`config.mk`:
```
export PLATFORM = asap7
export DESIGN_NAME = aes_enc_round_seq
export DESIGN_NICKNAME = d
export VERILOG_FILES = /design/src/rtl/aes_pkg.sv /design/src/rtl/aes_enc_round_ctrl.sv /design/src/rtl/aes_enc_round_seq.sv
export SDC_FILE = /design/constraint.sdc
export NUM_CORES = 2
export LEC_CHECK = 0
export BUFFER_PORTS_ARGS = -buffer_cell BUFx4_ASAP7_75t_R
export CAP_MARGIN = 20
export CORE_UTILIZATION = 60
export CORNER = WC
export CTS_BUF_LIST = BUFx8_ASAP7_75t_R
export DETAILED_ROUTE_END_ITERATION = 6
export GPL_TIMING_DRIVEN = 0
export HOLD_SLACK_MARGIN = 2.0
export PLACE_DENSITY = 0.78
export SETUP_SLACK_MARGIN = 30.0
export SLEW_MARGIN = 20
export SYNTH_ARGS = -nofsm -noshare
export SYNTH_HDL_FRONTEND = slang
export SYNTH_SLANG_ARGS = --single-unit
```
`constraint.sdc`:
```
# times in ps, capacitances in fF
create_clock -name clk -period 3880 [get_ports clk]
set_input_delay 194 -clock clk [delete_from_list [all_inputs] [get_ports clk]]
set_output_delay 194 -clock clk [all_outputs]
set_load 0.5 [all_outputs]
```
`src/rtl/aes_pkg.sv`:
```
// -----------------------------------------------------------------------------
// aes_pkg
// Shared AES encrypt-round definitions: mode and round-class enums, round
// counts, FSM state encodings, and the forward byte/word primitives
// (S-box word, ShiftRows, MixColumns word, column select/insert).
// State layout: byte i of the FIPS state sits at bits [127-8i -: 8], so
// column c occupies bits [127-32c -: 32].
// -----------------------------------------------------------------------------
package aes_pkg;

    typedef enum logic [1:0] {
        AES128 = 2'b00,
        AES192 = 2'b01,
        AES256 = 2'b10
    } aes_mode_e;

    localparam logic [3:0] NR_128 = 4'd10;
    localparam logic [3:0] NR_192 = 4'd12;
    localparam logic [3:0] NR_256 = 4'd14;

    typedef enum logic [1:0] {
        FIRST  = 2'b00,
        MIDDLE = 2'b01,
        FINAL  = 2'b10
    } round_class_e;

    // FSM state encodings
    localparam logic [2:0] ST_IDLE = 3'd0;
    localparam logic [2:0] ST_SUB  = 3'd1;
    localparam logic [2:0] ST_MIX  = 3'd2;
    localparam logic [2:0] ST_ARK  = 3'd3;
    localparam logic [2:0] ST_DONE = 3'd4;

    // What the single-cycle ARK write produces
    localparam logic [1:0] ARK_XOR   = 2'd0;  // state ^ key (round 0)
    localparam logic [1:0] ARK_SHIFT = 2'd1;  // ShiftRows(state) ^ key (final round)
    localparam logic [1:0] ARK_PASS  = 2'd2;  // state unchanged (rejected request)

    // Mode 2'b11 falls through to the AES-256 round count.
    function automatic logic [3:0] nr_of(input logic [1:0] mode);
        logic [3:0] nr;
        case (mode)
            2'b00:   nr = NR_128;
            2'b01:   nr = NR_192;
            default: nr = NR_256;
        endcase
        return nr;
    endfunction

    function automatic logic [7:0] xtime(input logic [7:0] b);
        return {b[6:0], 1'b0} ^ (b[7] ? 8'h1b : 8'h00);
    endfunction

    function automatic logic [7:0] gf_mul(input logic [7:0] a, input logic [7:0] b);
        logic [7:0] p;
        logic [7:0] x;
        p = 8'h00;
        x = a;
        for (int i = 0; i < 8; i++) begin
            p = p ^ (b[i] ? x : 8'h00);
            x = xtime(x);
        end
        return p;
    endfunction

    // Multiplicative inverse as x^254 (0 maps to 0), then the affine transform.
    function automatic logic [7:0] sbox_byte(input logic [7:0] x);
        logic [7:0] p;
        logic [7:0] y;
        p = x;
        y = 8'h01;
        for (int i = 1; i < 8; i++) begin
            p = gf_mul(p, p);
            y = gf_mul(y, p);
        end
        return y ^ {y[6:0], y[7]} ^ {y[5:0], y[7:6]} ^ {y[4:0], y[7:5]} ^
               {y[3:0], y[7:4]} ^ 8'h63;
    endfunction

    function automatic logic [31:0] sbox_word(input logic [31:0] w);
        return {sbox_byte(w[31:24]), sbox_byte(w[23:16]),
                sbox_byte(w[15:8]),  sbox_byte(w[7:0])};
    endfunction

    function automatic logic [31:0] mix_word(input logic [31:0] w);
        logic [7:0] a0, a1, a2, a3;
        a0 = w[31:24];
        a1 = w[23:16];
        a2 = w[15:8];
        a3 = w[7:0];
        return {xtime(a0) ^ xtime(a1) ^ a1 ^ a2 ^ a3,
                a0 ^ xtime(a1) ^ xtime(a2) ^ a2 ^ a3,
                a0 ^ a1 ^ xtime(a2) ^ xtime(a3) ^ a3,
                xtime(a0) ^ a0 ^ a1 ^ a2 ^ xtime(a3)};
    endfunction

    // Row r of column c takes the byte from column (c+r) mod 4.
    function automatic logic [127:0] shift_rows(input logic [127:0] s);
        logic [127:0] o;
        o = 128'h0;
        for (int c = 0; c < 4; c++) begin
            for (int r = 0; r < 4; r++) begin
                o[127 - 8*(4*c + r) -: 8] = s[127 - 8*(4*((c + r) % 4) + r) -: 8];
            end
        end
        return o;
    endfunction

    function automatic logic [31:0] get_col(input logic [127:0] s, input logic [1:0] idx);
        logic [31:0] w;
        case (idx)
            2'd0:    w = s[127:96];
            2'd1:    w = s[95:64];
            2'd2:    w = s[63:32];
            2'd3:    w = s[31:0];
            default: w = s[127:96];
        endcase
        return w;
    endfunction

    function automatic logic [127:0] set_col(input logic [127:0] s, input logic [1:0] idx,
                                             input logic [31:0] w);
        logic [127:0] o;
        o = s;
        case (idx)
            2'd0:    o[127:96] = w;
            2'd1:    o[95:64]  = w;
            2'd2:    o[63:32]  = w;
            2'd3:    o[31:0]   = w;
            default: o = s;
        endcase
        return o;
    endfunction

endpackage

```
`src/rtl/aes_enc_round_ctrl.sv`:
```
// -----------------------------------------------------------------------------
// aes_enc_round_ctrl
// FSM, 2-bit column counter, round-class decode and valid/ready handshake for
// the sequenced AES encrypt round. Drives the datapath load/write selects.
// Optional build macro AES_ENC_ROUND_CHECK_EN enables rejection of mode=11
// and round>Nr (err=1, data passed through).
// Ports:
//   clk, reset_n          clock, async active-low reset
//   in_valid, in_ready    request handshake (in_ready registered)
//   round, mode           request round number and key-size mode
//   out_valid, out_ready  result handshake (out_valid registered)
//   err                   illegal-request flag, held with the result
//   load                  capture data_in/round_key this cycle
//   sub_issue             S-box word consumes column col_sel this cycle
//   mix_en                write MixColumns result for column col_sel
//   ark_en, ark_sel       single-cycle full-state write and its flavour
//   col_sel               current column counter
// -----------------------------------------------------------------------------
module aes_enc_round_ctrl
    import aes_pkg::*;
(
    input  logic       clk,
    input  logic       reset_n,
    input  logic       in_valid,
    output logic       in_ready,
    input  logic [3:0] round,
    input  logic [1:0] mode,
    output logic       out_valid,
    input  logic       out_ready,
    output logic       err,
    output logic       load,
    output logic       sub_issue,
    output logic       mix_en,
    output logic       ark_en,
    output logic [1:0] ark_sel,
    output logic [1:0] col_sel
);

    logic [2:0]   state_r, state_nxt_s;
    logic [1:0]   cnt_r, cnt_nxt_s;
    logic         drain_r, drain_nxt_s;
    round_class_e class_r, class_nxt_s, class_s;
    logic [1:0]   ark_sel_r, ark_sel_nxt_s;
    logic         err_r, err_nxt_s;
    logic         in_ready_r;
    logic         out_valid_r;
    logic         accept_s;
    logic         illegal_s;
    logic [3:0]   nr_s;

    assign accept_s = in_valid & in_ready_r;
    assign nr_s     = nr_of(mode);

`ifdef AES_ENC_ROUND_CHECK_EN
    assign illegal_s = (mode == 2'b11) || (round > nr_s);
`else
    assign illegal_s = 1'b0;
`endif

    // Round-class decode of the request presented at the accept edge
    always_comb begin
        class_s = MIDDLE;
        if (round == 4'd0) begin
            class_s = FIRST;
        end else if (round == nr_s) begin
            class_s = FINAL;
        end else begin
            class_s = MIDDLE;
        end
    end

    // Next-state logic. The S-box word output is registered, so SUB spends
    // one extra drain cycle after issuing column 3 to write it back.
    always_comb begin
        state_nxt_s   = state_r;
        cnt_nxt_s     = cnt_r;
        drain_nxt_s   = drain_r;
        class_nxt_s   = class_r;
        ark_sel_nxt_s = ark_sel_r;
        err_nxt_s     = err_r;
        case (state_r)
            ST_IDLE: begin
                if (accept_s) begin
                    class_nxt_s = class_s;
                    err_nxt_s   = illegal_s;
                    cnt_nxt_s   = 2'd0;
                    drain_nxt_s = 1'b0;
                    if (illegal_s) begin
                        state_nxt_s   = ST_ARK;
                        ark_sel_nxt_s = ARK_PASS;
                    end else if (class_s == FIRST) begin
                        state_nxt_s   = ST_ARK;
                        ark_sel_nxt_s = ARK_XOR;
                    end else begin
                        state_nxt_s   = ST_SUB;
                        ark_sel_nxt_s = ARK_SHIFT;
                    end
                end else begin
                    state_nxt_s = ST_IDLE;
                end
            end
            ST_SUB: begin
                if (drain_r) begin
                    drain_nxt_s = 1'b0;
                    cnt_nxt_s   = 2'd0;
                    state_nxt_s = (class_r == FINAL) ? ST_ARK : ST_MIX;
                end else begin
                    cnt_nxt_s   = cnt_r + 2'd1;
                    drain_nxt_s = (cnt_r == 2'd3);
                end
            end
            ST_MIX: begin
                cnt_nxt_s = cnt_r + 2'd1;
                if (cnt_r == 2'd3) begin
                    state_nxt_s = ST_DONE;
                end else begin
                    state_nxt_s = ST_MIX;
                end
            end
            ST_ARK: begin
                state_nxt_s = ST_DONE;
            end
            ST_DONE: begin
                if (out_ready) begin
                    state_nxt_s = ST_IDLE;
                end else begin
                    state_nxt_s = ST_DONE;
                end
            end
            default: begin
                state_nxt_s = ST_IDLE;
                cnt_nxt_s   = 2'd0;
                drain_nxt_s = 1'b0;
            end
        endcase
    end

    // State, counter and registered handshake outputs
    always_ff @(posedge clk or negedge reset_n) begin
        if (!reset_n) begin
            state_r     <= ST_IDLE;
            cnt_r       <= 2'd0;
            drain_r     <= 1'b0;
            class_r     <= MIDDLE;
            ark_sel_r   <= ARK_XOR;
            err_r       <= 1'b0;
            in_ready_r  <= 1'b1;
            out_valid_r <= 1'b0;
        end else begin
            state_r     <= state_nxt_s;
            cnt_r       <= cnt_nxt_s;
            drain_r     <= drain_nxt_s;
            class_r     <= class_nxt_s;
            ark_sel_r   <= ark_sel_nxt_s;
            err_r       <= err_nxt_s;
            in_ready_r  <= (state_nxt_s == ST_IDLE);
            out_valid_r <= (state_nxt_s == ST_DONE);
        end
    end

    assign in_ready  = in_ready_r;
    assign out_valid = out_valid_r;
    assign err       = err_r;
    assign load      = accept_s;
    assign sub_issue = (state_r == ST_SUB) && !drain_r;
    assign mix_en    = (state_r == ST_MIX);
    assign ark_en    = (state_r == ST_ARK);
    assign ark_sel   = ark_sel_r;
    assign col_sel   = cnt_r;

endmodule

```
`src/rtl/aes_enc_round_seq.sv`:
```
// -----------------------------------------------------------------------------
// aes_enc_round_seq
// Sequenced forward AES round (SubBytes, ShiftRows, MixColumns, AddRoundKey)
// using one 32-bit S-box word and one 32-bit mixword shared over 4 columns.
// Latency from accept edge: round 0 -> 1 cycle, final round -> 6, middle -> 9.
// Optional build macro AES_ENC_ROUND_CHECK_EN: rejects mode=11 / round>Nr with
// err=1 and data_out=data_in; without it err is always 0.
// Ports:
//   clk, reset_n          clock, async active-low reset
//   in_valid, in_ready    request handshake
//   round[3:0], mode[1:0] round number and key size (00/01/10 = 128/192/256)
//   round_key[127:0]      round key
//   data_in[127:0]        input state, [127:120] = FIPS byte 0
//   out_valid, out_ready  result handshake
//   data_out[127:0]       round result, same byte order
//   err                   illegal-request flag, qualified by out_valid
// -----------------------------------------------------------------------------
module aes_enc_round_seq
    import aes_pkg::*;
(
    input  logic         clk,
    input  logic         reset_n,
    input  logic         in_valid,
    output logic         in_ready,
    input  logic [3:0]   round,
    input  logic [1:0]   mode,
    input  logic [127:0] round_key,
    input  logic [127:0] data_in,
    output logic         out_valid,
    input  logic         out_ready,
    output logic [127:0] data_out,
    output logic         err
);

    logic         load_s;
    logic         sub_issue_s;
    logic         mix_en_s;
    logic         ark_en_s;
    logic [1:0]   ark_sel_s;
    logic [1:0]   col_sel_s;

    logic [127:0] state_r;
    logic [127:0] key_r;
    logic [127:0] data_out_r;
    logic [31:0]  sbox_r;
    logic         wb_en_r;
    logic [1:0]   wb_col_r;

    aes_enc_round_ctrl u_ctrl (
        .clk       (clk),
        .reset_n   (reset_n),
        .in_valid  (in_valid),
        .in_ready  (in_ready),
        .round     (round),
        .mode      (mode),
        .out_valid (out_valid),
        .out_ready (out_ready),
        .err       (err),
        .load      (load_s),
        .sub_issue (sub_issue_s),
        .mix_en    (mix_en_s),
        .ark_en    (ark_en_s),
        .ark_sel   (ark_sel_s),
        .col_sel   (col_sel_s)
    );

    // Working state: captured on accept, columns rewritten in place by the
    // S-box word one cycle after each column is issued.
    always_ff @(posedge clk or negedge reset_n) begin
        if (!reset_n) begin
            state_r  <= 128'h0;
            key_r    <= 128'h0;
            sbox_r   <= 32'h0;
            wb_en_r  <= 1'b0;
            wb_col_r <= 2'd0;
        end else begin
            if (load_s) begin
                state_r <= data_in;
                key_r   <= round_key;
            end else if (wb_en_r) begin
                state_r <= set_col(state_r, wb_col_r, sbox_r);
            end else begin
                state_r <= state_r;
            end
            sbox_r   <= sub_issue_s ? sbox_word(get_col(state_r, col_sel_s)) : sbox_r;
            wb_en_r  <= sub_issue_s;
            wb_col_r <= col_sel_s;
        end
    end

    // Result register: only ARK (whole state) and MIX (one column) write it,
    // so it stays stable while a result waits for out_ready.
    always_ff @(posedge clk or negedge reset_n) begin
        if (!reset_n) begin
            data_out_r <= 128'h0;
        end else if (ark_en_s) begin
            case (ark_sel_s)
                ARK_XOR:   data_out_r <= state_r ^ key_r;
                ARK_SHIFT: data_out_r <= shift_rows(state_r) ^ key_r;
                ARK_PASS:  data_out_r <= state_r;
                default:   data_out_r <= state_r;
            endcase
        end else if (mix_en_s) begin
            data_out_r <= set_col(data_out_r, col_sel_s,
                                  mix_word(get_col(shift_rows(state_r), col_sel_s)) ^
                                  get_col(key_r, col_sel_s));
        end else begin
            data_out_r <= data_out_r;
        end
    end

    assign data_out = data_out_r;

endmodule

```
Word-level counts from Yosys, hierarchy flattened
Index checks and enable logic that the tools add are counted.

storage, ports and cells
  register bits after elaboration = 431
  bits in latches = 0
  RAM bits = 0
  memory bits (read-only) = 0
  output and inout port bits = 131
  word-level logic and storage cells = 1,724
  memories = 0

operators by class
  $add $sub $neg = 1
  multiply operators = 0
  div/mod/pow operators = 0
  order comparisons = 0
  equality and inequality tests = 16
  shift operators = 0
  multiplexer cells = 853
  bitwise logic cells = 802
  reductions and logical operators = 33

operators by type and width
  cell                                  number
  8-bit 2-to-1 mux                      420
  8-bit XOR                             396
  8-bit by 5-bit XOR with 8-bit output  368
  5-bit 2-to-1 mux                      372
  128-bit 2-to-1 mux                    4
  32-bit 2-to-1 mux                     12
  32-bit case mux with 4 select lines   3
  128-bit case mux with 2 select lines  1
  128-bit XOR                           2
  32-bit XOR                            1
  7-bit by 8-bit XOR with 8-bit output  4
  7-bit 2-to-1 mux                      4
  6-bit by 7-bit XOR with 7-bit output  4
  6-bit 2-to-1 mux                      4
  5-bit by 6-bit XOR with 6-bit output  4
  2-bit AND reduction                   11
  3-bit 2-to-1 mux                      7
  2-bit 2-to-1 mux                      10
  2-bit nonzero test                    10
  4-bit by 5-bit XOR with 5-bit output  4
  4-bit 2-to-1 mux                      4
  4-bit NOT                             4
  3-bit by 4-bit XOR with 4-bit output  4
  3-bit case mux with 5 select lines    1
  23 further kinds                      51

Logic depth before layout (Yosys ltp)
  word-level depth = 127
  mapped depth = 59
  depth with buffers taken out = 51

Hierarchy
A second synthesis with hierarchy kept.

second synthesis, totals
  cell total of the unflattened synthesis = 9,540
  area, all modules = 1,231.923 µm²

modules (own cells, without submodules)
  module              times used  cells each  area each (µm²)  sequential area each (µm²)
  aes_enc_round_seq   1           9,465       1,222.343        158.835
  aes_enc_round_ctrl  1           75          9.579            3.791

Worst setup path before layout
OpenSTA, ideal clock, no wires.

  path type = reg-to-reg
  from = reg u_ctrl.cnt_r[0] (netlist: u_ctrl.col_sel[0])
  to = reg sbox_r[29]
  library setup time = 34.0 ps
  data arrival time = 2,875.6 ps
  required time = 3,846.0 ps
  slack = 970.4 ps
  cell stages (with the launch flop) = 55
  buffers on the path = 3
  cell sequence = DFFASRHQNx1 BUFx6f AND2x2 AO211x2 NAND2x1 XNOR2x2 AO221x1 OA211x2 OR3x2 NAND2x1 AND2x2 XOR2x2 OR3x1 BUFx6f NAND3x1 AND3x1 XNOR2x1 XNOR2x1 [... 19 more ...] AND2x2 XNOR2x1 XNOR2x1 AND2x2 XNOR2x2 XNOR2x2 XNOR2x1 XNOR2x2 BUFx3 XOR2x2 AND2x2 XNOR2x1 XNOR2x1 XNOR2x2 XOR2x2 XNOR2x2 XOR2x2 OA21x2

between the ends
  cells in the longest elaborated chain, start to end = 91

RTL lines
  item                                                                                   line                          RTL
  from (decl)                                                                            aes_enc_round_ctrl.sv:40      logic [1:0] cnt_r, cnt_nxt_s;
  from (signal assigned)                                                                 aes_enc_round_ctrl.sv:151     cnt_r <= cnt_nxt_s;
  2-bit == test (tied with other cells)                                                  aes_pkg.sv:111                case (idx)
  32-bit case mux with 4 select lines (*)                                                aes_pkg.sv:111
  5-bit 2-to-1 mux or 8-bit by 5-bit XOR with 8-bit output (tied branches)               aes_pkg.sv:51                 return {b[6:0], 1'b0} ^ (b[7] ? 8'h1b : 8'h00);
  8-bit by 5-bit XOR with 8-bit output or 5-bit 2-to-1 mux (tied branches) (3 in a row)  aes_pkg.sv:51
  8-bit by 5-bit XOR with 8-bit output                                                   aes_pkg.sv:51
  5-bit 2-to-1 mux (tied with other cells)                                               aes_pkg.sv:51
  8-bit by 5-bit XOR with 8-bit output (tied with other cells) (3 in a row)              aes_pkg.sv:51
  8-bit 2-to-1 mux or 8-bit XOR (tied branches)                                          aes_pkg.sv:60                 p = p ^ (b[i] ? x : 8'h00);
  [... 65 more ...]                                                                      -
  8-bit XOR (tied with other cells)                                                      aes_pkg.sv:60
  8-bit 2-to-1 mux or 8-bit by 5-bit XOR with 8-bit output (tied branches)               aes_pkg.sv:60, aes_pkg.sv:51
  8-bit XOR (tied with other cells) (5 in a row)                                         aes_pkg.sv:60
  8-bit XOR or 8-bit 2-to-1 mux (tied branches)                                          aes_pkg.sv:60
  8-bit XOR (*)                                                                          aes_pkg.sv:60
  8-bit XOR (3 in a row)                                                                 aes_pkg.sv:76                 return y ^ {y[6:0], y[7]} ^ {y[5:0], y[7:6]} ^ {y[4:0], y[7:5]} ^
  8-bit XOR (*)                                                                          aes_pkg.sv:76
  4-bit NOT (no line) (*)                                                                -
  to (signal assigned)                                                                   aes_enc_round_seq.sv:85       sbox_r <= sub_issue_s ? sbox_word(get_col(state_r, col_sel_s)) : sbox_r;
  to (decl)                                                                              aes_enc_round_seq.sv:45       logic [31:0] sbox_r;

Mark *: on every way between the ends. The rest lies on a longest branch, timed or not.
A chain may end at the register's enable or synchronous reset.

Final worst setup path
Ends and elaborated chain as after synthesis.

==> impl_metrics.json <==
{
  "synth_ff_type": "DFFASRHQNx1",
  "clock_latency_ps": 141,
  "gp_congestion": 0.695,
  "use_m2": 0.419,
  "clock_skew_ps": 13.2,
  "cts_buffer_depth": 3,
  "relSlewSlack": 0.265,
  "htreeDepth": 2,
  "holdBufCountCts": 0,
  "syn-cell-area_um2": 1200,
  "rows": 165,
  "fin_nets": 10400,
  "die-area_um2": 2180,
  "use_m4": 0.0788,
  "area_growth_pct": 7.34,
  "cts.sinks": 429,
  "fp.dieW_um": 46.7,
  "grt_util_m3": 0.363,
  "cp.required_ps": 3983,
  "synth_common_cells": "XNOR2x2 (2005), AND2x2 (1248), AO21x1 (902)",
  "yosysTopAreaCell": "XNOR2x2",
  "cts_setup_buffers": 0,
  "cts_resized": 0,
  "crit_family": "simple AND/OR/NAND/NOR gates",
  "ys_seq_area_frac": 0.136,
  "status": "complete, no violations",
  "grt_max_degree": 84,
  "rsz0062_at_grt": "no",
  "fin_crit_sh": 0.840,
  "cp-end-kind": "flip-flop",
  "overflow": 0,
  "max_stage_delay_ps": 175,
  "fmax_mhz": 307,
  "core_um2": 1990,
  "synthDistinctLibCells": 65,
  "ant_nets": 0,
  "io_pins": 397,
  "drive_gt1_frac": 0.537,
  "ys_ff_latch": 429,
  "final-setup-viol-count": 0,
  "finalHoldViolations": 0,
  "cts_buffers": 54,
  "grt_pass1_wl_mm": 49.6,
  "async_flop_share": 1.00,
  "crit_type": "reg -> reg",
  "hp-class": "in -> async",
  "drc": 0,
  "fill_cells": 10700,
  "syn_area_per_cell_um2": 0.130,
  "yosysWarnings": 1,
  "cts_root_buf": "BUFx8",
  "grt_pass1_vias": 79900,
  "syn_inst": 9256,
  "finalMaxSlewViolations": 0,
  "vias_per_cell": 8.71,
  "cp.arrival_ps": 3361,
  "grtUsageTotal": 0.185,
  "worst_slew_pin_slew_ps": 235,
  "antenna_cells": 0,
  "start_util": 0.603,
  "routed-via-count": 92300,
  "crit_buf_inv": 4,
  "yosys.cell_count.top_type": "XNOR2x2",
  "cp-start-kind": "flip-flop",
  "fin_setup_tns_ps": 0,
  "portBuffers": 395,
  "synth_top_cells_by_area": "XNOR2x2 (27%), DFFASRHQNx1 (14%), AND2x2 (9.1%), AO21x1 (6.6%), XNOR2x1 (4.9%)",
  "period_needed_ps": 3257,
  "max_cap_viol_count": 0,
  "critPathMaxFanout": 10,
  "path_clk_slew_ps": 22,
  "post-dp-hpwl_mm": 28.6,
  "grt.busiest_layer": "M2",
  "wl_per_cell_um": 3.30,
  "synth.top_cell.area_share": 0.268,
  "drt_wl_total_mm": 35.0,
  "cts_tree": "done",
  "cp_common_cell": "XNOR2x2",
  "die_y_um": 46.7,
  "drtPass1Iterations": 5,
  "slowest_stage": "DFFASRHQNx1",
  "drt_iter0_drc": 2282
}
-- layout make-up --
class | instances | area (um2) | share of cell area
Buffer | 472 | 44.8 | 0.0348
Clock buffer | 68 | 11.9 | 0.00924
Clock inverter | 30 | 2.26 | 0.00176
Inverter | 376 | 16.6 | 0.0129
Multi-Input combinational cell | 7977 | 975 | 0.758
Sequential cell | 429 | 163 | 0.126
Tap cell | 413 | 12.0 | 0.00936
Tie cell | 430 | 18.8 | 0.0146
Timing Repair Buffer | 401 | 43.1 | 0.0335
-- final timing paths --
| path | from | end | slack, ps | cells after the start |
|---|---|---|---|---|
| min | reset_n | key_r[49]$_DFFE_PN0P_ | 57 | 1 |
| min reg2reg | data_out[62]$_DFFE_PN0P_ | data_out[62]$_DFFE_PN0P_ | 83 | 1 |
| max reg2reg | u_ctrl.col_sel[0]$_DFFE_PN0P_ | sbox_r[29]$_DFFE_PN0P_ | 623 | 55 |
| min in group clk | data_out[62]$_DFFE_PN0P_ | data_out[62]$_DFFE_PN0P_ | 83 | 1 |
| max in group asynchronous | reset_n | data_out[95]$_DFFE_PN0P_ | 3642 | 3 |
| max | u_ctrl.col_sel[0]$_DFFE_PN0P_ | sbox_r[29]$_DFFE_PN0P_ | 623 | 55 |
-- metrics by stage --
| stage | hold slack (ps) | std cells | util | cell area (um2) | setup WS [ps] |
|---|---|---|---|---|---|
| 2_1_floorplan | 79.3 | 9684 | - | 1220 | 970 |
| 3_3_place_gp | 83.1 | 10500 | 0.639 | 1270 | 684 |
| 3_5_place_dp | 83.6 | 10500 | 0.640 | 1270 | 652 |
| 4_1_cts | 57.2 | 10600 | 0.647 | 1290 | 643 |
| 5_1_grt | 52.1 | 10600 | 0.647 | 1290 | 542 |
| 6_report | 57.1 | 10600 | 0.647 | 1290 | 623 |
-- metal layers --
layer	vias up	routed length (um)
M1	31900	-
M2	50800	11200
M3	8653	16300
M4	915	5940
M5	56	1470
M6	10	57
M7	-	36
-- flip-flops by register name (all words and copies together), names as in the netlist --
name	flops
data_out	128
key_r	128
sbox_r	32
state_r	128
u_ctrl.ark_sel	1
u_ctrl.class_r	2
u_ctrl.col_sel	2
u_ctrl.drain_r	1
u_ctrl.in_ready	1
u_ctrl.out_valid	1
u_ctrl.state_r	2
wb_col_r	2
wb_en_r	1
-- cell usage in the layout, fill, tap and decap left out, drive strengths merged, types with 105 or more instances in the layout --
cell	instances
AO211	154
AND2	1283
BUF	941
OA211	371
AOI21	203
OAI21	105
TIEHI	429
NAND2	490
AND3	377
INV	405
NOR2	385
OA21	232
XNOR2	2343
AO21	904
XOR2	320
DFFASRHQN	429
OR3	209
-- worst reg2reg max path, delay by kind of cell (launching register included) --
kind | cells | stage delay, ps
simple gates | 22 | 1190
xor+xnor | 19 | 1088
compound gates | 10 | 577
buf+inv | 4 | 197
flops | 1 | 174
-- logic make-up (layout without fill, tap and decap cells) --
logic type	after synthesis	after routing	share of synthesized area
AND/OR/NAND/NOR	3045	3045	0.232
XOR/XNOR	2663	2663	0.360
AO/OA/AOI/OAI	2268	2268	0.220
buffers and inverters	848	1347	0.0512
flip-flops	429	429	0.136
other	2	430	0.0000729
adder cells (fa/ha/maj)	1	1	0.000109
Power is not shown: default switching activity piles up to over one toggle a cycle in this logic, so the estimate is an artifact.
